<file path="config.mk">
export PLATFORM = asap7
export DESIGN_NAME = mha_pingpong_reader
export DESIGN_NICKNAME = d
export VERILOG_FILES = /design/src/rtl/mha_pingpong_reader.sv
export SDC_FILE = /design/constraint.sdc
export NUM_CORES = 2
export LEC_CHECK = 0
export BUFFER_PORTS_ARGS = -buffer_cell BUFx4_ASAP7_75t_R
export CORE_MARGIN = 1
export CORE_UTILIZATION = 30
export CORNER = BC
export CTS_CLUSTER_DIAMETER = 30
export DETAILED_ROUTE_END_ITERATION = 10
export GPL_ROUTABILITY_DRIVEN = 0
export PLACE_DENSITY = 0.55
export SETUP_SLACK_MARGIN = 20.0
export SLEW_MARGIN = 20
export SYNTH_ARGS = -nofsm -noshare
export SYNTH_HDL_FRONTEND = slang
export SYNTH_SLANG_ARGS = --single-unit
</file>
<file path="constraint.sdc">
# times in ps, capacitances in fF
create_clock -name clk -period 780 [get_ports clk]
set_input_delay 234 -clock clk [delete_from_list [all_inputs] [get_ports clk]]
set_output_delay 234 -clock clk [all_outputs]
set_load 0.5 [all_outputs]
</file>
<file path="src/rtl/mha_pingpong_reader.sv">
`default_nettype none
// ============================================================================
// mha_pingpong_reader : two-bank tile store; full-word writes, per-module
// slice reads. Optional macro PINGPONG_OVERRUN_DET_EN adds overrun detection.
// Revision: 1.0
// ============================================================================
module mha_pingpong_reader #(
  parameter  int WIDTH         = 16,
  parameter  int BLOCK_SIZE    = 2,
  parameter  int TOTAL_MODULES = 4,
  parameter  int DEPTH         = 4,
  localparam int SLICE_W       = WIDTH * BLOCK_SIZE * BLOCK_SIZE,
  localparam int WORD_W        = SLICE_W * TOTAL_MODULES,
  localparam int MOD_W         = (TOTAL_MODULES > 1) ? $clog2(TOTAL_MODULES) : 1,
  localparam int ADDR_W        = (DEPTH > 1) ? $clog2(DEPTH) : 1
) (
  input  logic               clk,
  input  logic               rst,
  input  logic               in_valid,
  output logic               in_ready,
  input  logic [WORD_W-1:0]  in_data,
  output logic               out_valid,
  input  logic               out_ready,
  output logic [SLICE_W-1:0] out_data,
  output logic [MOD_W-1:0]   out_module,
  output logic               out_last,
  output logic               out_bank,
  output logic [1:0]         bank_full
`ifdef PINGPONG_OVERRUN_DET_EN
  ,
  output logic               overrun,
  output logic               overrun_pulse
`endif
);

  localparam logic [ADDR_W-1:0] ADDR_LAST = ADDR_W'(DEPTH - 1);
  localparam logic [MOD_W-1:0]  MOD_LAST  = MOD_W'(TOTAL_MODULES - 1);

  logic [WORD_W-1:0] mem_q [2][DEPTH];

  logic              wr_sel_q, wr_sel_d;
  logic [ADDR_W-1:0] wr_addr_q, wr_addr_d;
  logic              rd_sel_q, rd_sel_d;
  logic [ADDR_W-1:0] rd_addr_q, rd_addr_d;
  logic [MOD_W-1:0]  mod_q, mod_d;
  logic [1:0]        bank_full_q, bank_full_d;

  logic              wr_fire;
  logic              wr_last;
  logic              rd_fire;
  logic [WORD_W-1:0] rd_word;

  assign in_ready   = ~bank_full_q[wr_sel_q];
  assign out_valid  = bank_full_q[rd_sel_q];
  assign wr_fire    = in_valid & in_ready;
  assign wr_last    = (wr_addr_q == ADDR_LAST);
  assign rd_fire    = out_valid & out_ready;

  assign rd_word    = mem_q[rd_sel_q][rd_addr_q];
  assign out_data   = rd_word[mod_q*SLICE_W +: SLICE_W];
  assign out_module = mod_q;
  assign out_bank   = rd_sel_q;
  assign out_last   = (rd_addr_q == ADDR_LAST) && (mod_q == MOD_LAST);
  assign bank_full  = bank_full_q;

  // Set and clear of the full flags always hit different banks, so both
  // may be applied in the same cycle without priority.
  always_comb begin
    wr_sel_d    = wr_sel_q;
    wr_addr_d   = wr_addr_q;
    rd_sel_d    = rd_sel_q;
    rd_addr_d   = rd_addr_q;
    mod_d       = mod_q;
    bank_full_d = bank_full_q;

    if (wr_fire) begin
      if (wr_last) begin
        wr_addr_d             = '0;
        wr_sel_d              = ~wr_sel_q;
        bank_full_d[wr_sel_q] = 1'b1;
      end else begin
        wr_addr_d = wr_addr_q + 1'b1;
      end
    end

    if (rd_fire) begin
      if (out_last) begin
        bank_full_d[rd_sel_q] = 1'b0;
        rd_sel_d              = ~rd_sel_q;
        rd_addr_d             = '0;
        mod_d                 = '0;
      end else if (mod_q == MOD_LAST) begin
        mod_d     = '0;
        rd_addr_d = rd_addr_q + 1'b1;
      end else begin
        mod_d = mod_q + 1'b1;
      end
    end
  end

  always_ff @(posedge clk) begin
    if (rst) begin
      wr_sel_q    <= 1'b0;
      wr_addr_q   <= '0;
      rd_sel_q    <= 1'b0;
      rd_addr_q   <= '0;
      mod_q       <= '0;
      bank_full_q <= 2'b00;
    end else begin
      wr_sel_q    <= wr_sel_d;
      wr_addr_q   <= wr_addr_d;
      rd_sel_q    <= rd_sel_d;
      rd_addr_q   <= rd_addr_d;
      mod_q       <= mod_d;
      bank_full_q <= bank_full_d;
    end
  end

  // Storage has no reset; a bank is only exposed once fully rewritten.
  always_ff @(posedge clk) begin
    if (wr_fire) begin
      mem_q[wr_sel_q][wr_addr_q] <= in_data;
    end
  end

`ifdef PINGPONG_OVERRUN_DET_EN
  logic overrun_q, overrun_d;
  logic overrun_pulse_q, overrun_pulse_d;

  always_comb begin
    overrun_pulse_d = in_valid & ~in_ready;
    overrun_d       = overrun_q | overrun_pulse_d;
  end

  always_ff @(posedge clk) begin
    if (rst) begin
      overrun_q       <= 1'b0;
      overrun_pulse_q <= 1'b0;
    end else begin
      overrun_q       <= overrun_d;
      overrun_pulse_q <= overrun_pulse_d;
    end
  end

  assign overrun       = overrun_q;
  assign overrun_pulse = overrun_pulse_q;
`endif

endmodule
`default_nettype wire

</file>
==> results.yml <==
cells_and_area:
  utilization: 0.320
  final_net_count: 10600
  areaGrowthSynthToFinish_pct: 6.37
  fin_area_um2: 1430
  nFillCells: 19300
  antenna_cells: 0
  drive_above_1_share: 0.207
  final-instance-count-excl-fill: 11100
detailed_routing:
  ant_nets: 0
  first_pass_iters: 6
  via_per_inst: 8.14
  vias: 90600
  drt-initial-drc-count: 2198
  drc_errors: 0
  drt-wirelength-per-cell_um: 3.40
  wirelength_um: 37800
global_route:
  grt_pass1_wl_um: 52900
  track_usage: 0.0921
  m2_usage: 0.211
  m3_usage: 0.181
  gr-max-usage-layer: "M2"
  overflow: 0
  grt_max_degree: 150
  grt_pass1_vias: 79900
  gr-usage-m4: 0.0331
die:
  die_area_um2: 4740
  die_y_um: 68.9
  row_count: 247
  start_util: 0.301
  die_width_um: 68.9
  io_pins: 332
  coreArea_um2: 4450
worst_setup_path:
  worstPathRequired_ps: 546
  cpPeakStageDelay_ps: 59
  crit_slowest_cell: "DFFHQNx3"
  worstSetupStartpointType: "flip-flop"
  cp-end-kind: "output port"
  critical_path.cell_chain: "BUFx24 > BUFx24 > BUFx24 > BUFx16f > BUFx16f > OA21x2 > AO32x1 > OA21x2 > AO221x1 > BUFx4"
  criticalPathCategory: "flip-flop to output port"
  crit_top_cell: "BUFx24"
  cp_data_arrival_time_ps: 528
  worstPathMaxFanout: 114
timing:
  skew_ps: 16.3
  rsz0062_at_grt: "yes"
  hold_viol_final: 0
  tns_ps: 0
  tightest_slew_ps: 254
  slew_viol_final: 0
  finalSetupViolCount: 0
  slew_headroom: 0.205
  post-route-min-period_ps: 762
  max_freq_ghz: 1.31
  finalCritPeriodShare: 0.977
cts:
  clk_path_buf_depth: 4
  clk_pin_slew_ps: 17
  htree_levels: 3
  clock_sinks: 2059
  root_buffer: "BUFx16f"
  holdBufCountCts: 0
  cts_tree: "done"
  numCtsBuffers: 111
  clk_latency_ps: 109
synth:
  yosysWarnings: 1
  synth_compound_area_frac: 0.259
  synthAdderAreaFrac: 0
  synth-simple-area-share: 0.224
  synth_top_cells_by_area: "DFFHQNx1 (45%), AO21x1 (13%), NOR2x1 (12%), NAND2x1 (7.5%), BUFx2 (3.9%)"
  synth_comb_area_leader: "compound AO/OA/AOI/OAI gates"
  ys_ff_latch: 2059
  syn_avg_cell_area_um2: 0.128
  yosysSeqAreaShare: 0.448
  synth_xor_area_frac: 0.000598
  synthesis.instances: 10500
  yosys.area.top_type: "DFFHQNx1"
  synth_top_area_share: 0.448
  synth_area_um2: 1340
  synth_nets: 10700
  synth_cell_types: 27
power:
  leakage_uw: 0.912
  p_per_area_nw_per_um2: 9460
  total_power_uw: 13500
  ir_worst_vdd_mv: 3.65
placement:
  dp_hpwl_um: 24700
  dp.cells: 10900
  numPortBuffers: 331
  place_area_um2: 1360
status:
  outcome: "complete, no violations"
worst_hold_path:
  hold_path_class: "flip-flop to flip-flop"
job:
  cap_violations: 0
## sequential cells by signal, summed over array words and instances (netlist names), named ones only
signal      count
bank_full       2
rd_addr_q       2
out_module      2
mem_q        2048
wr_sel_q        1
out_bank        1
wr_addr_q       2
## worst paths after layout
path	depth (start not counted)	start	to	slack (ps)
worst max-delay path	10	flip-flop	out_data[49]	18
worst min-delay path	2	mem_q[1][150]	mem_q[1][150]	45
worst max register to register	5	wr_addr_q[1]	mem_q[0][462]	426
worst min register to register	2	mem_q[1][150]	mem_q[1][150]	45
## Yosys cell counts
cell type	number
DFFHQNx1	2059
AO21x1	2049
NOR2x1	1800
NAND2x1	1154
BUFx2	721
INVx1	651
OA21x2	449
AND2x2	391
OA211x2	385
AO221x1	192
AOI21x1	130
AO32x1	128
BUFx3	116
OR3x1	65
AO33x2	64
OA22x2	64
BUFx6f	6
AND5x1	5
XNOR2x2	5
AND3x1	3
AND4x1	3
AOI221x1	2
BUFx4f	2
NOR3x1	2
OR4x1	2
INVx3	1
OA31x2	1
## per-layer routing
metal / up-vias / routed length, um
M4: 460 / 3950
M5: 6 / 1670
M3: 4430 / 17400
M1: 34500 / -
M7: - / 0
M2: 51200 / 14800
M6: 0 / 4
## repair_timing
item | CTS | global route
setup endpoints to repair | 10 | 10
resized for setup | 0 | 1
gates cloned | 0 | 1
setup buffers | 2 | 3
pin swaps | 0 | 11
## placed cells by master (no fill, tap or decap), types with 16 or more instances in the layout
cell type / count
OA21x2: 449
AO221x1: 192
BUFx16f: 16
AOI21x1: 130
AND2x2: 388
AO32x1: 128
BUFx3: 149
INVx1: 649
BUFx6f: 87
AO21x1: 2049
DFFHQNx1: 2054
OR3x1: 65
NOR2x1: 1798
BUFx4: 331
BUFx24: 115
BUFx2: 19
OA22x2: 64
BUFx12: 21
OA211x2: 385
AO33x2: 64
NAND2x1: 1154
## where the power goes
| part | switching (uW) | internal [uW] | total (uW) |
|---|---|---|---|
| clock | 1480 | 2300 | 3780 |
| combinational | 1190 | 1980 | 3170 |
| sequential | 801 | 5740 | 6540 |
## through the flow
stage          setup slack [ps]  hold slack (ps)
2_1_floorplan               356             43.9
3_3_place_gp                156             44.8
3_5_place_dp                138             44.7
4_1_cts                    42.7             45.5
5_1_grt                    19.2             46.1
6_report                   18.1             45.3
## cell type report
class	instances	area [um2]	area share
Clock buffer	176	59.9	0.0420
Clock inverter	22	3.06	0.00215
Inverter	652	28.7	0.0201
Multi-Input combinational cell	6894	649	0.455
Sequential cell	2059	601	0.421
Tap cell	743	21.7	0.0152
Timing Repair Buffer	577	63.1	0.0442
## critical path: cells and delay by family (launching register included)
kind	cells	cell delay, ps
DFF	1	59
buffers and inverters	6	146
AOI/OAI and AO/OA	4	110
## logic make-up (layout without fill, tap and decap cells)
| group | Yosys count | after routing |
|---|---|---|
| compound gates | 3464 | 3464 |
| simple gates | 3425 | 3425 |
| flops | 2059 | 2059 |
| buf+inv | 1497 | 1427 |
| xor+xnor | 5 | 5 |
Note: power is estimated with default switching activity, not from simulation.
